[src/rtl/amiga_bus_pkg.sv]
// Shared region codes, FSM states and memory-map lookup for the Amiga bus decoder.
package amiga_bus_pkg;

  localparam int ADDR_W_MAX = 8;
  localparam int MAP_W_MAX  = 3 * (2 ** ADDR_W_MAX);
  localparam int IDX_W      = $clog2(MAP_W_MAX);

  localparam logic [2:0] NONE    = 3'd0;
  localparam logic [2:0] ROM     = 3'd1;
  localparam logic [2:0] CHIP    = 3'd2;
  localparam logic [2:0] REG     = 3'd3;
  localparam logic [2:0] EXT     = 3'd4;
  localparam logic [2:0] AUTOVEC = 3'd5;

  typedef enum logic [2:0] {
    S_IDLE,
    S_OVR,
    S_ARB,
    S_ACCESS,
    S_WAIT,
    S_ACK,
    S_HOLD,
    S_BERR
  } state_e;

  // Map and address arrive zero-extended to the widest supported decode.
  function automatic logic [2:0] region_of(input logic [MAP_W_MAX-1:0]  map,
                                           input logic [ADDR_W_MAX-1:0] addr,
                                           input logic                  ovl);
    logic [IDX_W-1:0] idx;
    logic [2:0]       code;
    idx  = IDX_W'(addr) * IDX_W'(3);
    code = map[idx +: 3];
    if (ovl && addr == '0) code = ROM;
    if (code > AUTOVEC)    code = NONE;
    return code;
  endfunction

endpackage

[src/rtl/amiga_bus_decode_if.sv]
// 68000-side bus and chip-select signals of the decoder, all active low except A/OVL/XRDY/SLOT.
interface amiga_bus_decode_if #(
  parameter int ADDR_W = 3
);
  logic              _AS;
  logic [ADDR_W-1:0] A;
  logic              OVL;
  logic              _OVR;
  logic              XRDY;
  logic              _DBR;
  logic              SLOT;
  logic              _ROME;
  logic              _RE;
  logic              _RGAE;
  logic              _BLS;
  logic              _DAE;
  logic              _DTACK;
  logic              _VPA;
  logic              _BERR;

  modport slave (
    input  _AS, A, OVL, _OVR, XRDY, _DBR, SLOT,
    output _ROME, _RE, _RGAE, _BLS, _DAE, _DTACK, _VPA, _BERR
  );

  modport master (
    output _AS, A, OVL, _OVR, XRDY, _DBR, SLOT,
    input  _ROME, _RE, _RGAE, _BLS, _DAE, _DTACK, _VPA, _BERR
  );
endinterface

[src/rtl/amiga_wait_counter.sv]
// Loadable down-counter that sticks at zero; used for wait states and bus-error timeout.
module amiga_wait_counter #(
  parameter int W = 2
) (
  input  logic         clk_i,
  input  logic         rst_i,
  input  logic         load_i,
  input  logic [W-1:0] val_i,
  input  logic         dec_i,
  output logic         zero_o
);
  logic [W-1:0] cnt_q;

  always_ff @(posedge clk_i) begin
    if (rst_i)                       cnt_q <= '0;
    else if (load_i)                 cnt_q <= val_i;
    else if (dec_i && cnt_q != '0)   cnt_q <= cnt_q - W'(1);
  end

  assign zero_o = (cnt_q == '0);
endmodule

[src/rtl/amiga_bus_decode.sv]
// Synchronous Amiga address decoder: map lookup, chip-bus arbitration, wait states,
// and _DTACK/_VPA/_BERR generation from a per-access FSM.
module amiga_bus_decode
  import amiga_bus_pkg::*;
#(
  parameter int                        ADDR_W      = 3,
  parameter logic [3*(2**ADDR_W)-1:0]  MAP         = 24'h2E8122,
  parameter int                        ROM_WAIT    = 2,
  parameter int                        CHIP_CYCLES = 2,
  parameter int                        TIMEOUT     = 64
) (
  input  logic               CLK,
  input  logic               RESET,
  amiga_bus_decode_if.slave  bus
);
  localparam int WAIT_MAX = (ROM_WAIT > CHIP_CYCLES) ? ROM_WAIT : CHIP_CYCLES;
  localparam int WCNT_W   = (WAIT_MAX < 1) ? 1 : $clog2(WAIT_MAX + 1);
  localparam int TCNT_W   = (TIMEOUT < 1) ? 1 : $clog2(TIMEOUT + 1);

  state_e      state_q;
  logic [2:0]  region_q;
  logic        rome_q, re_q, rgae_q, bls_q, dae_q, dtack_q, vpa_q, berr_q;

  logic [2:0]        region;
  logic              w_load, w_dec, w_zero;
  logic [WCNT_W-1:0] w_val;
  logic              t_load, t_dec, t_zero;

  assign region = region_of(MAP_W_MAX'(MAP), ADDR_W_MAX'(bus.A), bus.OVL);

  // Counters reload every idle/arbitration clock, so the value is correct on the leaving edge.
  assign w_load = (state_q == S_IDLE) || (state_q == S_ARB);
  assign w_val  = (state_q == S_IDLE) ? WCNT_W'(ROM_WAIT) : WCNT_W'(CHIP_CYCLES);
  assign w_dec  = (state_q == S_ACCESS);
  assign t_load = (state_q == S_IDLE);
  assign t_dec  = (state_q == S_ARB) || (state_q == S_ACCESS) || (state_q == S_WAIT);

  amiga_wait_counter #(.W(WCNT_W)) u_wait (
    .clk_i  (CLK),
    .rst_i  (RESET),
    .load_i (w_load),
    .val_i  (w_val),
    .dec_i  (w_dec),
    .zero_o (w_zero)
  );

  // Loaded one short so _BERR lands exactly TIMEOUT edges after the access starts.
  amiga_wait_counter #(.W(TCNT_W)) u_timeout (
    .clk_i  (CLK),
    .rst_i  (RESET),
    .load_i (t_load),
    .val_i  (TCNT_W'(TIMEOUT - 1)),
    .dec_i  (t_dec),
    .zero_o (t_zero)
  );

  always_ff @(posedge CLK) begin
    if (RESET) begin
      state_q  <= S_IDLE;
      region_q <= NONE;
      {rome_q, re_q, rgae_q, bls_q, dtack_q, vpa_q, berr_q} <= '1;
      dae_q    <= 1'b1;
    end else begin
      dae_q <= bus._DBR;
      if (state_q == S_IDLE) begin
        if (!bus._AS) begin
          if (!bus._OVR) begin
            state_q <= S_OVR;
          end else begin
            region_q <= region;
            case (region)
              CHIP, REG: state_q <= S_ARB;
              ROM: begin
                state_q <= S_ACCESS;
                rome_q  <= 1'b0;
              end
              AUTOVEC: begin
                state_q <= S_HOLD;
                vpa_q   <= 1'b0;
              end
              default: state_q <= S_WAIT;
            endcase
          end
        end
      end else if (bus._AS) begin
        state_q <= S_IDLE;
        {rome_q, re_q, rgae_q, bls_q, dtack_q, vpa_q, berr_q} <= '1;
      end else if (t_dec && t_zero) begin
        state_q <= S_BERR;
        {rome_q, re_q, rgae_q, bls_q, dtack_q, vpa_q, berr_q} <= 7'b1111110;
      end else begin
        case (state_q)
          S_ARB: begin
            if (bus.SLOT && bus._DBR) begin
              state_q <= S_ACCESS;
              re_q    <= (region_q != CHIP);
              rgae_q  <= (region_q != REG);
              bls_q   <= 1'b0;
            end
          end
          S_ACCESS: begin
            if (w_zero && (region_q != ROM || bus.XRDY)) begin
              state_q <= S_ACK;
              dtack_q <= 1'b0;
            end
          end
          S_WAIT: begin
            if (region_q == EXT && bus.XRDY) begin
              state_q <= S_ACK;
              dtack_q <= 1'b0;
            end
          end
          default: state_q <= state_q;
        endcase
      end
    end
  end

  assign bus._ROME  = rome_q;
  assign bus._RE    = re_q;
  assign bus._RGAE  = rgae_q;
  assign bus._BLS   = bls_q;
  assign bus._DAE   = dae_q;
  assign bus._DTACK = dtack_q;
  assign bus._VPA   = vpa_q;
  assign bus._BERR  = berr_q;
endmodule

[src/flat_wrapper.sv]
// flat-port wrapper written by rule: the top's interface ports become plain ports
module amiga_bus_decode_flat import amiga_bus_pkg::*;
#(
  parameter int                        ADDR_W      = 3,
  parameter logic [3*(2**ADDR_W)-1:0]  MAP         = 24'h2E8122,
  parameter int                        ROM_WAIT    = 2,
  parameter int                        CHIP_CYCLES = 2,
  parameter int                        TIMEOUT     = 64
)
  (CLK, RESET, bus__AS, bus_A, bus_OVL, bus__OVR, bus_XRDY, bus__DBR, bus_SLOT, bus__ROME, bus__RE, bus__RGAE, bus__BLS, bus__DAE, bus__DTACK, bus__VPA, bus__BERR);
  amiga_bus_decode_if #(.ADDR_W(ADDR_W)) bus_i ();
  input  logic CLK;
  input  logic RESET;
  input wire logic [$bits(bus_i._AS)-1:0] bus__AS;
  input wire logic [$bits(bus_i.A)-1:0] bus_A;
  input wire logic [$bits(bus_i.OVL)-1:0] bus_OVL;
  input wire logic [$bits(bus_i._OVR)-1:0] bus__OVR;
  input wire logic [$bits(bus_i.XRDY)-1:0] bus_XRDY;
  input wire logic [$bits(bus_i._DBR)-1:0] bus__DBR;
  input wire logic [$bits(bus_i.SLOT)-1:0] bus_SLOT;
  output wire logic [$bits(bus_i._ROME)-1:0] bus__ROME;
  output wire logic [$bits(bus_i._RE)-1:0] bus__RE;
  output wire logic [$bits(bus_i._RGAE)-1:0] bus__RGAE;
  output wire logic [$bits(bus_i._BLS)-1:0] bus__BLS;
  output wire logic [$bits(bus_i._DAE)-1:0] bus__DAE;
  output wire logic [$bits(bus_i._DTACK)-1:0] bus__DTACK;
  output wire logic [$bits(bus_i._VPA)-1:0] bus__VPA;
  output wire logic [$bits(bus_i._BERR)-1:0] bus__BERR;
  assign bus_i._AS = bus__AS;
  assign bus_i.A = bus_A;
  assign bus_i.OVL = bus_OVL;
  assign bus_i._OVR = bus__OVR;
  assign bus_i.XRDY = bus_XRDY;
  assign bus_i._DBR = bus__DBR;
  assign bus_i.SLOT = bus_SLOT;
  assign bus__ROME = bus_i._ROME;
  assign bus__RE = bus_i._RE;
  assign bus__RGAE = bus_i._RGAE;
  assign bus__BLS = bus_i._BLS;
  assign bus__DAE = bus_i._DAE;
  assign bus__DTACK = bus_i._DTACK;
  assign bus__VPA = bus_i._VPA;
  assign bus__BERR = bus_i._BERR;
  amiga_bus_decode #(.ADDR_W(ADDR_W), .MAP(MAP), .ROM_WAIT(ROM_WAIT), .CHIP_CYCLES(CHIP_CYCLES), .TIMEOUT(TIMEOUT)) u_core (.CLK(CLK), .RESET(RESET), .bus(bus_i));
endmodule
[config.mk]
export PLATFORM = asap7
export DESIGN_NAME = amiga_bus_decode_flat
export DESIGN_NICKNAME = d
export VERILOG_FILES = /design/src/rtl/amiga_bus_pkg.sv /design/src/rtl/amiga_bus_decode_if.sv /design/src/rtl/amiga_wait_counter.sv /design/src/rtl/amiga_bus_decode.sv /design/src/flat_wrapper.sv
export SDC_FILE = /design/constraint.sdc
export NUM_CORES = 1
export LEC_CHECK = 0
export BUFFER_PORTS_ARGS = -buffer_cell BUFx2_ASAP7_75t_R
export CORE_UTILIZATION = 54
export CORNER = BC
export CTS_BUF_LIST = BUFx8_ASAP7_75t_R BUFx16f_ASAP7_75t_R
export DETAILED_ROUTE_END_ITERATION = 8
export PLACE_DENSITY = 0.87
export SLEW_MARGIN = 0
export SYNTH_ARGS = -nofsm -noshare
export SYNTH_HDL_FRONTEND = slang
export SYNTH_HIERARCHICAL = 1
export SYNTH_MINIMUM_KEEP_SIZE = 0
export SYNTH_SLANG_ARGS = --single-unit
[constraint.sdc]
# times in ps, capacitances in fF
create_clock -name CLK -period 300 [get_ports CLK]
set_clock_uncertainty 10 [all_clocks]
set_input_delay 60 -clock CLK [delete_from_list [all_inputs] [get_ports CLK]]
set_output_delay 60 -clock CLK [all_outputs]
set_load 2 [all_outputs]
==> results of run 1 <==
## report_power, final
part | switching, W | internal [W] | leakage (nW)
logic | 0.0000612 | 0.0000498 | 10.9
registers | 0.0000155 | 0.000134 | 3.43
clock network | 0.0000379 | 0.0000466 | 0.489
## final cells by class
cell class	instances	area (um2)	share of cell area
tie cells	9	0.394	0.0166
repair buffers	18	1.31	0.0552
flip-flops and latches	23	6.71	0.282
inverters	29	1.37	0.0577
clock inverters	1	0.0583	0.00245
multi-input cells	118	12.1	0.510
well taps	44	1.28	0.0540
clock buffers	3	0.525	0.0221
## cells in the final DEF, fill, tap and decap left out, drive strengths merged
master | Yosys | layout
OAI21 | 6 | 6
AND5 | 2 | 2
TIEHI | 1 | 7
AOI22 | 1 | 1
OR3 | 11 | 11
AND2 | 7 | 7
OR2 | 5 | 5
TIELO | 1 | 2
OA21 | 9 | 9
AO22 | 1 | 1
AND4 | 5 | 5
NOR2 | 7 | 7
AO21 | 14 | 14
BUF | 5 | 21
OA22 | 1 | 1
AOI21 | 4 | 4
OR4 | 1 | 1
DFFHQN | 23 | 23
AOI211 | 3 | 3
OR5 | 4 | 4
AND3 | 15 | 15
NAND2 | 11 | 11
NAND3 | 1 | 1
AO221 | 2 | 2
INV | 29 | 30
OA211 | 8 | 8
## final timing paths
path	end	cells after the start	slack (ps)	start
worst max-delay path	u_core/state_q[1]	7	53	u_core/u_timeout/cnt_q[0]
worst min register to register	u_core/bus._VPA	1	26	u_core/bus._VPA
worst max register to register	u_core/state_q[1]	7	53	u_core/u_timeout/cnt_q[0]
worst min-delay path	u_core/bus._VPA	1	26	u_core/bus._VPA
## per-layer routing
layer  vias to the layer above  wire [um]  global-route usage
M7                           -          0                   0
M6                           0          0                   0
M5                           0         11              0.0238
M4                          13         34              0.0160
M3                          89        194               0.155
M2                         846        132               0.153
M1                         657          -                   -
## stage by stage
| step | setup slack (ps) | instance area [um2] | power [W] |
|---|---|---|---|
| floorplan | 63.7 | 21.1 | 0.000254 |
| global placement | 54.0 | 23.2 | 0.000260 |
| detailed placement | 50.8 | 23.2 | 0.000263 |
| CTS | 54.6 | 23.8 | 0.000344 |
| global route | 47.8 | 23.8 | 0.000353 |
| finish | 52.6 | 23.8 | 0.000345 |
## sequential cells by signal (all words and copies together) (netlist names), 2 cells and up
name	cells
u_core/u_timeout/cnt_q	7
u_core/region_q	3
u_core/u_wait/cnt_q	2
u_core/state_q	3
## critical path: cells and delay by family (launching register included)
kind	cells	cell delay [ps]
flip-flops	1	52
AND/OR/NAND/NOR	4	106
AO/OA/AOI/OAI	3	74
## kinds of logic after synthesis
logic type	count (synthesis)	synth area share
simple gates	69	0.318
flops	23	0.322
other cells	2	0.00420
buf+inv	34	0.0911
compound gates	49	0.264
==> impl_metrics.toml, run 1 <==
[status]
outcome = "finished, final reports clean"

[synth]
synth.top_cell.area_share = 0.322
synthesis.yosys.warnings = 35
netlist.top_cell.by_area = "DFFHQNx1"
postSynthRegisterBits = 23
synth.most_common_cell = "INVx1"
synth.yosys.seq_area_share = 0.322
syn-cell-area_um2 = 20.8
postSynthCellCount = 177
syn_area_per_cell_um2 = 0.118
synth-async-reset-ratio = 0
synth_commonest_cells = "26 x INVx1, 23 x DFFHQNx1, 14 x AND3x1"
postSynth.topFlopCell = "DFFHQNx1"
yosys-top-cells-area = "DFFHQNx1 32%, AND3x1 5.9%, AO21x1 5.5%"
synthDistinctLibCells = 39

[timing]
min_period_over_period = 0.825
layout_min_cycle_time_ps = 247
grt_setup_unrepaired = "no"
maxSlewViolCount = 0
timing.final.hold_violations = 0
timing.hold.ws_ps = 26.0
timing.slew.headroom = 0.794
totalNegativeSetupSlack_ps = 0
fmax_mhz = 4040
tightest_slew_ps = 65.8
timing.final.setup_violations = 0

[cells_and_area]
drive_above_1_share = 0.308
antenna_cells = 0
synthesis_to_finish_area_growth_pct = 14.2
filler_instances = 184
layout.cells.non_filler = 245
final_nets = 213
postLayoutCoreUtil = 0.650

[clock_tree]
worstSkewPairLatency_ps = 34
cts.root.buffer_cell = "BUFx8"
holdBufCountCts = 0
tritoncts_num_sinks = 23
tritoncts.num_buffers = 3
cts_tree = "built"
clk_path_buf_depth = 2
ctsHtreeMaxLevel = 1
clk_pin_slew_worst_paths_ps = 13
ctsResizeCount = 0
post-cts-setup-buffers = 0

[placement]
dp_hpwl_um = 293
post-place-cells = 241
buffer_ports.inserted = 18
globalplace.congestion = 0.501

[detailed_routing]
drtIter0Drc = 34
detail_route.vias_per_cell = 6.55
detail_route.drc_violations = 0
routedWlPerCell_um = 1.52
routed_wirelength_um = 372
first_pass_iters = 3
antenna_left = 0
vias = 1605

[setup_path]
cp.required_ps = 322
critical_path_arrival_ps = 269
timing.critical_path.to_type = "register"
critPathSlowestCell = "DFFHQNx1"
max_stage_delay_ps = 52
critical_path_class = "register to register"
critical_path.max_fanout = 8
cp_cell_sequence = "AND4x1, AND2x2, AND3x2, OR3x2, AO21x2, OA211x2, OA21x2"
startpoint_type = "register"

[die]
die_w_um = 8.21
rows = 22
floorplan.die_area_um2 = 67.4
floorplan.die.height_um = 8.21
floorplan.initialDensity = 0.569
top_level_ports = 19
core-area_um2 = 36.6

[grt]
first_pass_grt_wire_length_um = 639
first_global_vias = 1564
congestion_overflow_gr = 0
gr-usage-all-layers = 0.0717
grt_max_degree = 14

[hold_path]
min-delay-path-class = "register to register"

[pwr]
power.density_mw_per_mm2 = 14500
cellLeakagePower_nw = 14.8
peakVddDrop_mv = 4.71

[flow_run]
maximum_capacitance_violations = 0
No activity file was read; power rests on OpenSTA's default activity.
==> run 2: changes to the inputs <==
ABC_AREA = 1   (was default)
PLACE_DENSITY = 0.86   (was 0.87)
clock period = 230 ps   (was 300 ps; I/O delays follow)
==> run 2 against run 1 <==
  * Register-to-register slack worse by 41 ps
  * Fmax up 13%
  * Area after synthesis up 27%
  * Critical path depth up 2
  * Sequential share of layout area down 5.9 points
  * Critical path type unchanged
  * Largest cell class unchanged
==> impl_metrics.toml, run 2 <==
[synth]
synth.yosys.seq_area_share = 0.255
postSynth.topFlopCell = "DFFHQNx1"
postSynthRegisterBits = 23
synth_commonest_cells = "44 x INVx1, 33 x NAND2x1, 24 x AOI21x1"
netlist.top_cell.by_area = "DFFHQNx1"
synthesis.yosys.warnings = 35
yosys-top-cells-area = "DFFHQNx1 25%, NAND2x1 11%, AOI21x1 11%"
synth-async-reset-ratio = 0
syn_area_per_cell_um2 = 0.114
synthDistinctLibCells = 32
syn-cell-area_um2 = 26.3
synth.most_common_cell = "INVx1"
postSynthCellCount = 230
synth.top_cell.area_share = 0.255

[die]
die_w_um = 8.98
rows = 25
floorplan.die_area_um2 = 80.7
core-area_um2 = 46.7
floorplan.die.height_um = 8.98
top_level_ports = 19
floorplan.initialDensity = 0.564

[detailed_routing]
detail_route.vias_per_cell = 5.72
antenna_left = 0
routed_wirelength_um = 418
routedWlPerCell_um = 1.34
detailroute.wirelength.m4_um = 27
vias = 1786
m2_length_um = 171
wl_m3_um = 205
first_pass_iters = 2
drtIter0Drc = 24
detail_route.drc_violations = 0

[cells_and_area]
synthesis_to_finish_area_growth_pct = 14.2
layout.cells.most_common = "INVx1"
filler_instances = 259
postLayoutCellArea_um2 = 30.1
layout_top_registers = "u_core/u_timeout/cnt_q: 7 flops, u_core/region_q: 3 flops, u_core/state_q: 3 flops"
final_nets = 274
antenna_cells = 0
layout.cells.most_common_list = "43 x INVx1, 33 x NAND2x1, 24 x AOI21x1"
drive_above_1_share = 0.286
top_register = "u_core/u_timeout/cnt_q"
largest_reg_flops = 7

[timing]
grt_setup_unrepaired = "no"
timing.final.hold_violations = 0
totalNegativeSetupSlack_ps = 0
layout_min_cycle_time_ps = 218
timing.hold.ws_ps = 15.0
timing.slew.headroom = 0.779
tightest_slew_ps = 70.7
fmax_mhz = 4580
timing.final.setup_violations = 0
maxSlewViolCount = 0
min_period_over_period = 0.949

[setup_path]
max_stage_delay_ps = 51
origin_of_the_worst_setup_path = "u_core/u_timeout/cnt_q[0]"
reg2reg_to = "u_core/state_q[0]"
path_common_cell = "AOI21x1"
critical_path_arrival_ps = 231
critical_path.max_fanout = 5
cp.required_ps = 243
regToRegSetupSlack_ps = 12
timing.critical_path.to_type = "register"
startpoint_type = "register"
critPathSlowestCell = "DFFHQNx1"
critical_path_class = "register to register"
cp_cell_sequence = "NAND2x2, NOR2x2, AND2x2, AOI21x1, BUFx3, INVx1, AOI21x1, OAI21x1, AOI21x1"
crit-reg2reg-launch = "u_core/u_timeout/cnt_q[0]"
worst_r2r_path_depth = 9

[clock_tree]
holdBufCountCts = 0
worstSkewPairLatency_ps = 35
ctsHtreeMaxLevel = 1
tritoncts_num_sinks = 23
ctsResizeCount = 0
cts_tree = "built"
cts.root.buffer_cell = "BUFx8"
post-cts-setup-buffers = 0
tritoncts.num_buffers = 3
clk_path_buf_depth = 2
clk_pin_slew_worst_paths_ps = 14

[placement]
dp_hpwl_um = 348
buffer_ports.inserted = 18
post_dp_cell_area_um2 = 29.5
globalplace.congestion = 0.514

[pwr]
power.density_mw_per_mm2 = 23800
power_w = 0.000717
peakVddDrop_mv = 5.45
cellLeakagePower_nw = 18.3

[grt]
congestion_overflow_gr = 0
first_global_vias = 1766
gr-usage-all-layers = 0.0704
grt_max_degree = 16
first_pass_grt_wire_length_um = 733

[status]
outcome = "finished, final reports clean"

[flow_run]
maximum_capacitance_violations = 0

[hold_path]
min_to = "u_core/bus._DAE"
holdPathStages = 2
hold_path_startpoint = "bus__DBR"
min-delay-path-class = "input port to register"
-- run 2: worst max path at each step --
| stage | endpoint | slack (ps) | cells past startpoint |
|---|---|---|---|
| CTS | u_core/state_q[2] | 14 | 9 |
| floorplan | u_core/u_timeout/cnt_q[1] | 11 | 9 |
| finish | u_core/state_q[0] | 12 | 9 |
| global placement | u_core/bus._RGAE | 17 | 9 |
| global route | u_core/state_q[1] | 4 | 9 |
| detailed placement | u_core/bus._RE | 14 | 10 |
-- run 2: layout make-up --
type / instances / area, um2 / share of cell area
well taps: 50 / 1.46 / 0.0485
clock inverters: 1 / 0.0583 / 0.00194
multi-input cells: 152 / 16.7 / 0.554
tie cells: 9 / 0.394 / 0.0131
clock buffers: 3 / 0.525 / 0.0175
inverters: 50 / 2.42 / 0.0805
flip-flops and latches: 23 / 6.72 / 0.224
repair buffers: 24 / 1.84 / 0.0611
-- run 2: cells by family (layout without fill, tap and decap cells) --
kind of cell / count (synthesis) / after routing / share of synthesized area
other: 2 / 9 / 0.00332
DFF: 23 / 23 / 0.255
buffers and inverters: 53 / 78 / 0.110
xor gates and xnor gates: 4 / 4 / 0.0244
and+or+nand+nor: 91 / 91 / 0.360
AOI/OAI and AO/OA: 57 / 57 / 0.248
-- run 2: where the power goes --
| part | internal [W] | switching, W |
|---|---|---|
| sequential | 0.000196 | 0.0000289 |
| combinational | 0.000143 | 0.000237 |
| clock | 0.0000608 | 0.0000517 |
-- run 2: critical path: cells and delay by family (launching register included) --
kind	cells	cell delay (ps)
buffers and inverters	2	29
AND/OR/NAND/NOR	3	61
flip-flops	1	51
AO/OA/AOI/OAI	4	52
-- run 2: metrics by stage --
stage	setup slack, ps	std cells	util
2_1_floorplan	11.5	237	-
3_3_place_gp	16.9	308	0.632
3_5_place_dp	14.1	308	0.632
4_1_cts	13.6	312	0.644
5_1_grt	4.02	312	0.644
6_report	11.7	312	0.644
-- run 2: metal layers --
layer	GRT usage	share of wire	up-vias
M7	0	0	-
M6	0	0	0
M5	0.0247	0.033	0
M4	0.0157	0.065	12
M3	0.142	0.49	71
M2	0.157	0.41	937
M1	-	-	766
==> run 3: changes to the inputs <==
ABC_AREA = default   (was 1)
PLACE_DENSITY = 0.87   (was 0.86)
==> run 3 against run 2 <==
  * Sequential power fell by 16%
  * Worst setup slack improved by 3.8 ps
  * Combinational power fell by 56%
  * Fmax rose by 1.8%
  * Hold slack improved by 2.6 ps
  * Flip-flop and latch count did not move
  * Critical endpoint unchanged
  * Largest power group is now sequential cells
  * Highest routed layer unchanged
==> impl_metrics.toml, run 3 (synthesis gave the netlist of run 1 again) <==
[status]
outcome = "finished, final reports clean"

[placement]
place_worst_setup_slack_ps = 13.4
dp_hpwl_um = 296
buffer_ports.inserted = 18
post_dp_cell_area_um2 = 23.9
globalplace.congestion = 0.490

[cells_and_area]
filler_instances = 191
antenna_cells = 0
largest_reg_flops = 7
layout.cells.most_common = "INVx1"
layout.cells.most_common_list = "27 x INVx1, 22 x DFFHQNx1, 18 x BUFx2"
synthesis_to_finish_area_growth_pct = 17.4
drive_above_1_share = 0.332
final_nets = 220
postLayoutCellArea_um2 = 24.4
top_register = "u_core/u_timeout/cnt_q"
layout_top_registers = "u_core/u_timeout/cnt_q: 7 flops, u_core/region_q: 3 flops, u_core/state_q: 3 flops"

[hold_path]
holdPathStages = 2
min-delay-path-class = "input port to register"

[timing]
min_period_over_period = 0.932
tightest_slew_ps = 47.2
maxSlewViolCount = 0
final.setup.worst_slack_ps = 15.5
layout_min_cycle_time_ps = 214
fmax_mhz = 4660
timing.final.setup_violations = 0
timing.final.hold_violations = 0
grt_setup_unrepaired = "no"
timing.slew.headroom = 0.853

[pwr]
peakVddDrop_mv = 5.58
power.density_mw_per_mm2 = 18900
cellLeakagePower_nw = 15.7

[flow_run]
maximum_capacitance_violations = 0

[die]
floorplan.die_area_um2 = 67.4
top_level_ports = 19
floorplan.initialDensity = 0.569
core-area_um2 = 36.6
rows = 22
floorplan.die.height_um = 8.21
die_w_um = 8.21

[clock_tree]
clk_pin_slew_worst_paths_ps = 13
cts_tree = "built"
worstSkewPairLatency_ps = 35
clk_path_buf_depth = 2
holdBufCountCts = 0
ctsHtreeMaxLevel = 1
tritoncts_num_sinks = 23
ctsResizeCount = 0
post-cts-setup-buffers = 0
cts.root.buffer_cell = "BUFx8"
tritoncts.num_buffers = 3

[detailed_routing]
detail_route.drc_violations = 0
detailroute.wirelength.m4_um = 29
routedWlPerCell_um = 1.48
antenna_left = 0
drtIter0Drc = 17
first_pass_iters = 4
wl_m3_um = 189
m2_length_um = 141
detail_route.vias_per_cell = 6.46
vias = 1628
routed_wirelength_um = 373

[grt]
congestion_overflow_gr = 0
first_pass_grt_wire_length_um = 645
grt_max_degree = 14
first_global_vias = 1609
gr-usage-all-layers = 0.0716

[setup_path]
critical_path_class = "register to register"
cp.required_ps = 251
startpoint_type = "register"
timing.critical_path.to_type = "register"
critical_path_arrival_ps = 235
critical_path.max_fanout = 6
worst_r2r_path_depth = 7
-- run 3: changes by cell type in the layout (fill, tap and decap cells not counted), moves of 11 or more --
cell / delta
INVx1: -16
NAND2x1: -23
OAI21x1: -13
AND3x1: +11
AOI21x1: -20
-- run 3: worst paths after layout --
kind	from	endpoint	slack (ps)
worst max-delay path	u_core/u_timeout/cnt_q[5]	u_core/state_q[0]	16
worst min-delay path	bus__DBR	u_core/bus._DAE	18
worst max register to register	u_core/u_timeout/cnt_q[5]	u_core/state_q[0]	16
worst min register to register	u_core/bus._VPA	u_core/bus._VPA	26
-- run 3: final cells by class --
cell class	count	area, um2	share of cell area
Inverter	29	1.37	0.0561
Tap cell	44	1.28	0.0525
Clock buffer	3	0.525	0.0215
Sequential cell	23	6.72	0.275
Multi-Input combinational cell	118	12.2	0.498
Tie cell	9	0.394	0.0161
Clock inverter	1	0.0437	0.00179
Timing Repair Buffer	25	1.92	0.0788
-- run 3: through the flow --
stage	TNS, ps	util	std cells	hold WS (ps)	power (W)
2_1_floorplan	-3.30	-	184	24.1	0.000333
3_3_place_gp	0	0.653	248	24.9	0.000353
3_5_place_dp	0	0.653	248	25.5	0.000356
4_1_cts	0	0.668	252	17.3	0.000460
5_1_grt	0	0.668	252	17.2	0.000471
6_report	0	0.668	252	17.6	0.000461
-- run 3: layer usage --
metal,global-route usage,part of all wire
M7,0,0
M6,0,0
M5,0.0251,0.035
M4,0.0141,0.078
M3,0.153,0.51
M2,0.155,0.38
-- run 3: power by group --
part | leakage (nW) | internal [W] | switching (W) | total [W]
combinational | 11.7 | 0.0000748 | 0.0000899 | 0.000165
sequential | 3.47 | 0.000175 | 0.0000131 | 0.000188
clock | 0.473 | 0.0000604 | 0.0000477 | 0.000108
-- run 3: critical path: stages, from the launching register on --
cell and delay [ps]:
DFFHQNx1 43, AND3x1 21, AND2x4 17, AND3x2 15
OR3x2 30, AO21x2 28, OA211x2 29, OA21x2 17
